`src/rtl/evt_batcher.sv`:
```
// Coalesces single-cycle event pulses into counted batches offered over valid/ready.
// Optional sticky overflow flag is built when EVT_BATCHER_OVF_EN is defined.
module evt_batcher #(
    parameter int CNT_W   = 8,
    parameter int HOLDOFF = 4
) (
    input  logic             dst_clk,
    input  logic             dst_rst_n,
    input  logic             evt_in,
    output logic             out_valid,
    input  logic             out_ready,
    output logic [CNT_W-1:0] out_count,
    output logic             ovf,
    input  logic             ovf_clr
);

    localparam logic [CNT_W-1:0] ACC_MAX   = '1;
    localparam logic [7:0]       HOLD_INIT = 8'(HOLDOFF);

    typedef enum logic [1:0] {IDLE, ACCUM, OFFER} state_t;

    state_t           state;
    logic [CNT_W-1:0] acc;
    logic [7:0]       timer;
    logic             acc_sat;
    logic [CNT_W-1:0] acc_next;

    function automatic logic [CNT_W-1:0] sat_add(input logic [CNT_W-1:0] a, input logic inc);
        if (inc && (a != ACC_MAX))
            return a + CNT_W'(1);
        return a;
    endfunction

    assign acc_sat  = (acc == ACC_MAX);
    assign acc_next = sat_add(acc, evt_in);

    always_ff @(posedge dst_clk or negedge dst_rst_n) begin
        if (!dst_rst_n) begin
            state     <= IDLE;
            acc       <= '0;
            timer     <= '0;
            out_valid <= 1'b0;
            out_count <= '0;
        end else begin
            case (state)
                IDLE: begin
                    if (evt_in) begin
                        state <= ACCUM;
                        acc   <= CNT_W'(1);
                        timer <= HOLD_INIT;
                    end
                end
                ACCUM: begin
                    // An event on the closing edge still belongs to this batch.
                    if (timer == 8'd0 || acc_sat) begin
                        state     <= OFFER;
                        out_count <= acc_next;
                        acc       <= '0;
                        out_valid <= 1'b1;
                    end else begin
                        acc   <= acc_next;
                        timer <= timer - 8'd1;
                    end
                end
                OFFER: begin
                    // Events arriving while offered build the shadow batch.
                    acc <= acc_next;
                    if (out_ready) begin
                        out_valid <= 1'b0;
                        if (acc_next != '0) begin
                            state <= ACCUM;
                            timer <= HOLD_INIT;
                        end else begin
                            state <= IDLE;
                        end
                    end
                end
                default: begin
                    state     <= IDLE;
                    acc       <= '0;
                    out_valid <= 1'b0;
                end
            endcase
        end
    end

`ifdef EVT_BATCHER_OVF_EN
    logic evt_lost;
    assign evt_lost = evt_in && acc_sat;

    // A loss in the same cycle as a clear keeps the flag set.
    always_ff @(posedge dst_clk or negedge dst_rst_n) begin
        if (!dst_rst_n)
            ovf <= 1'b0;
        else if (evt_lost)
            ovf <= 1'b1;
        else if (ovf_clr)
            ovf <= 1'b0;
    end
`else
    logic unused_ovf_clr;
    assign unused_ovf_clr = ovf_clr;
    assign ovf            = 1'b0;
`endif

endmodule

```
`config.mk`:
```
export PLATFORM = ihp-sg13g2
export DESIGN_NAME = evt_batcher
export DESIGN_NICKNAME = d
export VERILOG_FILES = /design/src/rtl/evt_batcher.sv
export SDC_FILE = /design/constraint.sdc
export NUM_CORES = 1
export LEC_CHECK = 0
export BUFFER_PORTS_ARGS = -buffer_cell sg13g2_buf_4
export CAP_MARGIN = 10
export CORE_MARGIN = 20
export CORE_UTILIZATION = 50
export DETAILED_ROUTE_END_ITERATION = 6
export HOLD_SLACK_MARGIN = 0.03
export PLACE_DENSITY = 0.71
export RECOVER_POWER = 100
export SYNTH_ARGS = -nofsm -noshare
export SYNTH_HDL_FRONTEND = slang
export SYNTH_SLANG_ARGS = --single-unit
```
`constraint.sdc`:
```
create_clock -name dst_clk -period 1.4 [get_ports dst_clk]
set_input_delay 0.14 -clock dst_clk [delete_from_list [all_inputs] [get_ports dst_clk]]
set_output_delay 0.14 -clock dst_clk [all_outputs]
set_load 0.005 [all_outputs]
```
==> results_dict.tcl, run 1 <==
set metrics [dict create \
    drt_pass1_iterations 4 \
    track_usage 0.0500 \
    fin_crit_sh 0.905 \
    hold_slack_ns 0.105 \
    start_kind "flip-flop" \
    yosysMostFrequentCell "dfrbpq_1" \
    grt_pass1_wl_mm 7.02 \
    wl_per_cell_um 23.3 \
    clock-sinks 27 \
    num_rows 18 \
    wirelength_mm 4.36 \
    drt_iter0_markers 53 \
    fp.dieArea_sq_um 12600 \
    yosysWarnings 1 \
    critPathMaxFanout 7 \
    hold_path_depth 2 \
    ys_seq_area_frac 0.504 \
    clock-root-buffer "buf_4" \
    cts_tree "built" \
    antenna_found_initial 0 \
    io_buffers 12 \
    cts_htree_levels 2 \
    endpoint_kind "flip-flop" \
    cp_slowest_cell "and4_1" \
    max_stage_delay_ns 0.27 \
    tap_cells 0 \
    synth_nets 170 \
    placed_area_sq_um 2810 \
    final_area_sq_um 2870 \
    overflow 0 \
    path_clk_slew_ns 0.05 \
    drc_errors 0 \
    critPathKind "flip-flop to flip-flop" \
    synth_top_area_cell "dfrbpq_1" \
    drv_fanout 0 \
    dr_total_vias 1223 \
    syn_area_per_cell_sq_um 15.9 \
    rsz0062_at_grt "no" \
    synth_seq_cells 27 \
    first_global_vias 1206 \
    coreArea_sq_um 4900 \
    p_leak_nw 139 \
    fillers 266 \
    status "completed" \
    netlist_area_sq_um 2630 \
    cts_resized 0 \
    nNetsFinal 193 \
    worstPathArrival_ns 1.34 \
    hpwl_mm 3.41 \
    die_w_um 112 \
    antenna_cells 0 \
    relSlewSlack 0.860 \
    cts_buffers 5 \
    grt_max_degree 9 \
    pin_count 15 \
    cts_buffer_depth 2 \
    synth_flop_cell "dfrbpq_1" \
    cap_violations 0 \
    p_per_area_nw_per_um2 987 \
    holdBufCountCts 0 \
    r2r_cells 6 \
    start_util 0.536 \
    place_congestion 0.493 \
    ant_nets 0 \
    fin_skew_ns 0.00598 \
    area_growth_pct 9.40 \
    fmax_mhz 789 \
    syn_inst 165 \
    required_ns 1.47 \
    final_layout_size_suffix_gt1_frac 0.0481 \
    crit_chain "and4_1 > a22oi_1 > buf_1 > nand2_1 > and3_1 > o21ai_1" \
    peakVddDrop_uv 7410 \
    setup-tns-final_ns 0 \
    cts_setup_buffers 0 \
    die_h_um 112 \
    setup_viol 0 \
    fin_crit_ns 1.27 \
    ys_types 29 \
    slew_viol_final 0 \
    tightestPinTransition_ns 0.352 \
    synth_top_area_frac 0.504 \
    synthTopCellsByArea "dfrbpq_1 50%, o21ai_1 7.6%, a21oi_1 4.8%, nand2_1 4.1%, nor2_1 3.9%" \
    finalHoldViolations 0 \
    viasPerCell 6.54 \
    synth_commonest_cells "27 x dfrbpq_1, 22 x o21ai_1, 15 x nand2_1, 14 x a21oi_1, 14 x nor2_1" \
    clk_latency_ns 0.20 \
    hold_class "primary input to flip-flop" \
]
[power breakdown]
group	switching (mW)	internal (mW)	total (mW)
Sequential	0.135	1.44	1.57
Combinational	0.553	0.420	0.973
Clock	0.157	0.134	0.291
Total	0.845	1.99	2.83
[registers in the layout, summed over array words and instances (netlist names)]
register / cells
acc: 8
out_count: 8
out_valid: 1
state: 2
timer: 8
[placed cells by master (no fill, tap or decap), drive strengths merged, types with 4 or more instances in the layout]
cell type / instances
buf: 19
nand2b: 8
nand3b: 4
inv: 10
nor3: 4
nand3: 6
a221oi: 4
nor2: 16
a21o: 5
nand2: 15
dfrbpq: 27
o21ai: 22
a21oi: 14
dlygate4sd2: 9
[path summary, 6_finish.rpt]
path                              start      endpoint  slack, ns
setup reg to reg                 acc[4]        acc[3]       0.13
min in group asynchronous     dst_rst_n      state[0]       0.29
max in group asynchronous     dst_rst_n      timer[3]       0.81
hold / removal                out_ready      state[1]       0.10
hold reg to reg            out_count[1]  out_count[1]       0.28
setup / recovery                 acc[4]        acc[3]       0.13
[routing by layer]
layer	part of all wire	track usage	wire, um	up-vias
Metal3	0.48	0.0860	2100	10
Metal4	0.0096	0	42	0
Metal1	-	-	-	643
Metal5	0	0	0	-
Metal2	0.51	0.118	2220	570
[cells by family after synthesis]
kind of cell    share of synthesized area
simple gates                        0.244
compound gates                      0.179
flops                               0.504
buf+inv                            0.0470
xor+xnor                           0.0166
mux                               0.00691
other cells                       0.00276
[metrics by stage]
stage,std cells,total power [mW],worst slack [ns],utilization
after floorplan,165,2.23,0.288,-
after CTS,187,2.87,0.139,0.589
after detailed placement,181,2.58,0.151,0.573
after global routing,187,2.99,0.0152,0.586
after global placement,181,2.55,0.200,0.573
final,187,2.83,0.133,0.586
[worst max-delay path: cells and delay by family (launching register included)]
| family | cells | cell delay [ns] |
|---|---|---|
| simple gates | 3 | 0.52 |
| buf+inv | 1 | 0.12 |
| flops | 1 | 0.23 |
| compound gates | 2 | 0.26 |
[area by class of cell]
type                            instances  area, sq um  area share
Clock inverter                          1         5.44     0.00190
Clock buffer                            5         72.6      0.0253
Sequential cell                        27         1320       0.461
Timing Repair Buffer                   23          247      0.0859
Tie cell                                1         7.26     0.00253
Inverter                                9         49.0      0.0171
Multi-Input combinational cell        121         1170       0.407
Power figures use the tool's default switching activity.
==> run 2, diff against run 1 <==
Settings changed: CORE_ASPECT_RATIO set to 0.6, CORE_UTILIZATION 50 to 40, CTS_BUF_LIST set to sg13g2_buf_8 sg13g2_buf_16, PLACE_DENSITY 0.71 to not set.
==> run 2 against run 1 <==
  * Core utilization down 9.1 points
  * Global-route usage shrank 0.60 points
  * Sequential power about the same
  * Total power increased by 5.8%
  * Highest routed layer is now Metal5
  * First-iteration DRC count grew 17%
  * Maximum frequency increased by 0.17%
  * Non-clock buffer count up 1
  * Wire length grew 3.2%
  * Largest cell class unchanged
==> results_dict.tcl, run 2 (same netlist as run 1, synthesis figures left out) <==
set metrics [dict create \
    top_regs "acc: 8 flops, out_count: 8 flops, timer: 8 flops" \
    clock-root-buffer "buf_8" \
    wl_per_cell_um 23.9 \
    min-delay-start "out_ready" \
    cts_buffer_depth 2 \
    cts_tree "built" \
    p_total_mw 3.00 \
    wl_metal2_mm 1.95 \
    cts_resized 0 \
    critPathKind "flip-flop to flip-flop" \
    setup-tns-final_ns 0 \
    antenna_found_initial 0 \
    final_layout_size_suffix_gt1_frac 0.0479 \
    wirelength_mm 4.50 \
    peakVddDrop_uv 6480 \
    cap_violations 0 \
    final_common_cell "dfrbpq_1" \
    start_util 0.445 \
    die_w_um 145 \
    drt_iter0_markers 62 \
    wl_metal4_um 118 \
    first_global_vias 1315 \
    start_kind "flip-flop" \
    clk_latency_ns 0.14 \
    finish.utilization 0.495 \
    coreArea_sq_um 5910 \
    worstPathArrival_ns 1.29 \
    wl_metal3_mm 2.41 \
    worstReg2RegStart "timer[0]" \
    slew_viol_final 0 \
    die_h_um 103 \
    track_usage 0.0440 \
    grt_max_degree 9 \
    viasPerCell 6.66 \
    r2r_setup_slack_ns 0.14 \
    holdBufCountCts 0 \
    tightestPinTransition_ns 0.363 \
    io_buffers 12 \
    crit_chain "nor4_1 > a22oi_1 > buf_1 > nand2_1 > and3_1 > o21ai_1" \
    setup_viol 0 \
    r2r_cells 6 \
    area_growth_pct 11.4 \
    stdcell_count 188 \
    dr_total_vias 1253 \
    max_stage_delay_ns 0.25 \
    rsz0062_at_grt "no" \
    fin_crit_sh 0.903 \
    tap_cells 0 \
    cts_buffers 5 \
    fin_skew_ns 0.00318 \
    fmax_mhz 791 \
    ant_nets 0 \
    path_clk_slew_ns 0.03 \
    fillers 338 \
    hold_class "primary input to flip-flop" \
    grt_pass1_wl_mm 7.59 \
    drc_errors 0 \
    endpoint_kind "flip-flop" \
    status "completed" \
    pre_cts_slack_ns 0.172 \
    overflow 0 \
    reg2reg_to "acc[3]" \
    clock-sinks 27 \
    drt_pass1_iterations 4 \
    min_to "state[1]" \
    finalWorstSetupSlack_ns 0.135 \
    placed_cells 182 \
    final_cell_mix "27 x dfrbpq_1, 22 x o21ai_1, 15 x nand2_1, 15 x nor2_1, 14 x a21oi_1" \
    nNetsFinal 194 \
    required_ns 1.42 \
    cts_setup_buffers 0 \
    finalHoldViolations 0 \
    relSlewSlack 0.855 \
    fp.dieArea_sq_um 14900 \
    fin_crit_ns 1.26 \
    cts_htree_levels 2 \
    pin_count 15 \
    hpwl_mm 3.45 \
    place_congestion 0.483 \
    cp_slowest_cell "nor4_1" \
    critPathMaxFanout 5 \
    antenna_cells 0 \
    hold_path_depth 2 \
    p_per_area_nw_per_um2 1030 \
    p_leak_nw 201 \
    drv_fanout 0 \
    num_rows 15 \
]
## run 2: worst max-delay path by stage
stage | cells after the start | end | start
4_1_cts | 6 | acc[3] | acc[4]
3_5_place_dp | 6 | acc[3] | acc[4]
5_1_grt | 6 | acc[3] | timer[5]
3_3_place_gp | 6 | acc[2] | acc[4]
2_1_floorplan | 6 | out_count[0] | acc[2]
6_report | 6 | acc[3] | timer[0]
## run 2: critical path: cells and delay by family, from the launching register on
family          cells  cell delay [ns]
simple gates        3             0.49
compound gates      2             0.30
flops               1             0.21
buf+inv             1             0.13
## run 2: layout make-up
class | instances | area, sq um | share of cell area
clock inverter | 1 | 5.44 | 0.00186
inverter | 9 | 49.0 | 0.0167
sequential | 27 | 1320 | 0.452
clock buffer | 5 | 118 | 0.0403
tie | 1 | 7.26 | 0.00248
timing repair buffer | 24 | 254 | 0.0868
multi-input combinational | 121 | 1170 | 0.400
## run 2: report_power, final
| group | internal [mW] | switching (mW) | total, mW |
|---|---|---|---|
| Sequential | 1.44 | 0.130 | 1.57 |
| Clock | 0.266 | 0.179 | 0.445 |
| Combinational | 0.431 | 0.553 | 0.984 |
| Total | 2.14 | 0.862 | 3.00 |
## run 2: per-layer routing
metal,vias up,share of wire,GRT usage
Metal2,576,0.43,0.0930
Metal3,29,0.53,0.0836
Metal4,2,0.026,0
Metal1,646,-,-
Metal5,-,0.0062,0
## run 2: per-stage QoR
| stage | cell area, sq um | hold WS, ns |
|---|---|---|
| final | 2920 | 0.158 |
| after global routing | 2920 | 0.149 |
| after CTS | 2940 | 0.148 |
| after detailed placement | 2810 | 0.279 |
| after global placement | 2810 | 0.275 |
| after floorplan | 2630 | 0.221 |
==> run 3, diff against run 2 <==
Settings changed: PLACE_DENSITY set to 0.62.
==> run 3 against run 2 <==
  * Total power fell by 0.20%
  * Cell area barely moved
  * Clock power decreased by 1%
  * Worst setup slack about the same
  * Critical endpoint is now acc[2]
  * Largest power group unchanged
  * Maximum frequency is essentially flat
  * Non-clock buffer count is the same
  * Register-to-register slack is essentially flat
  * Clock-buffer cell count did not move
  * Critical path type unchanged
  * Largest cell class unchanged
==> results_dict.tcl, run 3 (same netlist as run 1, synthesis figures left out) <==
set metrics [dict create \
    status "completed" \
    slew_viol_final 0 \
    hpwl_mm 3.56 \
    viasPerCell 6.53 \
    ant_nets 0 \
    wl_metal4_um 66 \
    fin_crit_ns 1.26 \
    grt_pass1_wl_mm 7.44 \
    tap_cells 0 \
    io_buffers 12 \
    path_clk_slew_ns 0.03 \
    cap_violations 0 \
    p_leak_nw 201 \
    pin_count 15 \
    clock-root-buffer "buf_8" \
    tightestPinTransition_ns 0.346 \
    fp.dieArea_sq_um 14900 \
    pre_cts_slack_ns 0.161 \
    place_congestion 0.483 \
    num_rows 15 \
    r2r_cells 6 \
    p_per_area_nw_per_um2 1020 \
    final_layout_size_suffix_gt1_frac 0.0532 \
    r2r_setup_slack_ns 0.14 \
    cp-startpoint "acc[4]" \
    finalWorstSetupSlack_ns 0.135 \
    rsz0062_at_grt "no" \
    drc_errors 0 \
    grt_max_degree 9 \
    wl_per_cell_um 24.2 \
    cts_resized 0 \
    critPathMaxFanout 7 \
    fin_crit_sh 0.903 \
    required_ns 1.42 \
    cts_buffers 5 \
    hold_slack_ns 0.157 \
    finalHoldViolations 0 \
    worstPathArrival_ns 1.29 \
    overflow 0 \
    track_usage 0.0444 \
    endpoint_kind "flip-flop" \
    final_area_sq_um 2930 \
    cts_setup_buffers 0 \
    antenna_cells 0 \
    antenna_found_initial 0 \
    top_regs "acc: 8 flops, out_count: 8 flops, timer: 8 flops" \
    relSlewSlack 0.862 \
    holdBufCountCts 0 \
    cts_htree_levels 2 \
    cts_buffer_depth 2 \
    reg2reg_to "acc[2]" \
    drt_pass1_iterations 4 \
    cp-endpoint "acc[2]" \
    hold_class "primary input to flip-flop" \
    nNetsFinal 194 \
    placed_area_sq_um 2810 \
    wl_metal2_mm 2.08 \
    wirelength_mm 4.56 \
    drt_iter0_markers 72 \
    die_h_um 103 \
    p_total_mw 2.99 \
    final_common_cell "dfrbpq_1" \
    setup-tns-final_ns 0 \
    cts_tree "built" \
    fin_skew_ns 0.00174 \
    final_cell_mix "27 x dfrbpq_1, 22 x o21ai_1, 15 x nand2_1, 15 x nor2_1, 14 x a21oi_1" \
    clk_latency_ns 0.14 \
    first_global_vias 1242 \
    dr_total_vias 1228 \
    drv_fanout 0 \
    peakVddDrop_uv 12500 \
    start_util 0.445 \
    wl_metal3_mm 2.41 \
    setup_viol 0 \
    critPathKind "flip-flop to flip-flop" \
    start_kind "flip-flop" \
    worstReg2RegStart "acc[4]" \
    area_growth_pct 11.5 \
    fmax_mhz 791 \
    die_w_um 145 \
    coreArea_sq_um 5910 \
    clock-sinks 27 \
]
-- run 3: final cells by class --
class                           instances  area, sq um
Tie cell                                1         7.26
Clock buffer                            5          118
Timing Repair Buffer                   24          256
Multi-Input combinational cell        121         1170
Clock inverter                          1         5.44
Sequential cell                        27         1320
Fill cell                             338         2980
Inverter                                9         49.0
-- run 3: how the worst min path moves through the flow --
stage / start / end / slack [ns] / depth (start not counted)
6_report: out_ready / state[1] / 0.16 / 2
5_1_grt: out_ready / state[1] / 0.16 / 2
4_1_cts: out_ready / state[1] / 0.15 / 2
3_5_place_dp: out_count[6] / out_count[6] / 0.28 / 2
3_3_place_gp: out_count[5] / out_count[5] / 0.27 / 2
2_1_floorplan: evt_in / acc[1] / 0.22 / 1
-- run 3: worst max-delay path: stages (launching register included) --
cell,delay [ns]
dfrbpq_1,0.22
and4_1,0.28
a22oi_1,0.14
buf_2,0.15
nand2_1,0.07
and3_1,0.20
o21ai_1,0.09
-- run 3: metrics by stage --
| stage | util | std cells |
|---|---|---|
| floorplan | - | 165 |
| global placement | 0.476 | 182 |
| detailed placement | 0.476 | 182 |
| CTS | 0.497 | 188 |
| global route | 0.496 | 188 |
| finish | 0.496 | 188 |
-- run 3: metal layers --
metal   up-vias  GRT usage  part of all wire
Metal4        0          0             0.014
Metal1      645          -                 -
Metal2      569     0.0977              0.46
Metal5        -          0                 0
Metal3       14     0.0815              0.53
-- run 3: power breakdown --
group | switching [mW] | internal [mW]
Clock | 0.173 | 0.266
Sequential | 0.135 | 1.44
Combinational | 0.549 | 0.430
Total | 0.857 | 2.14
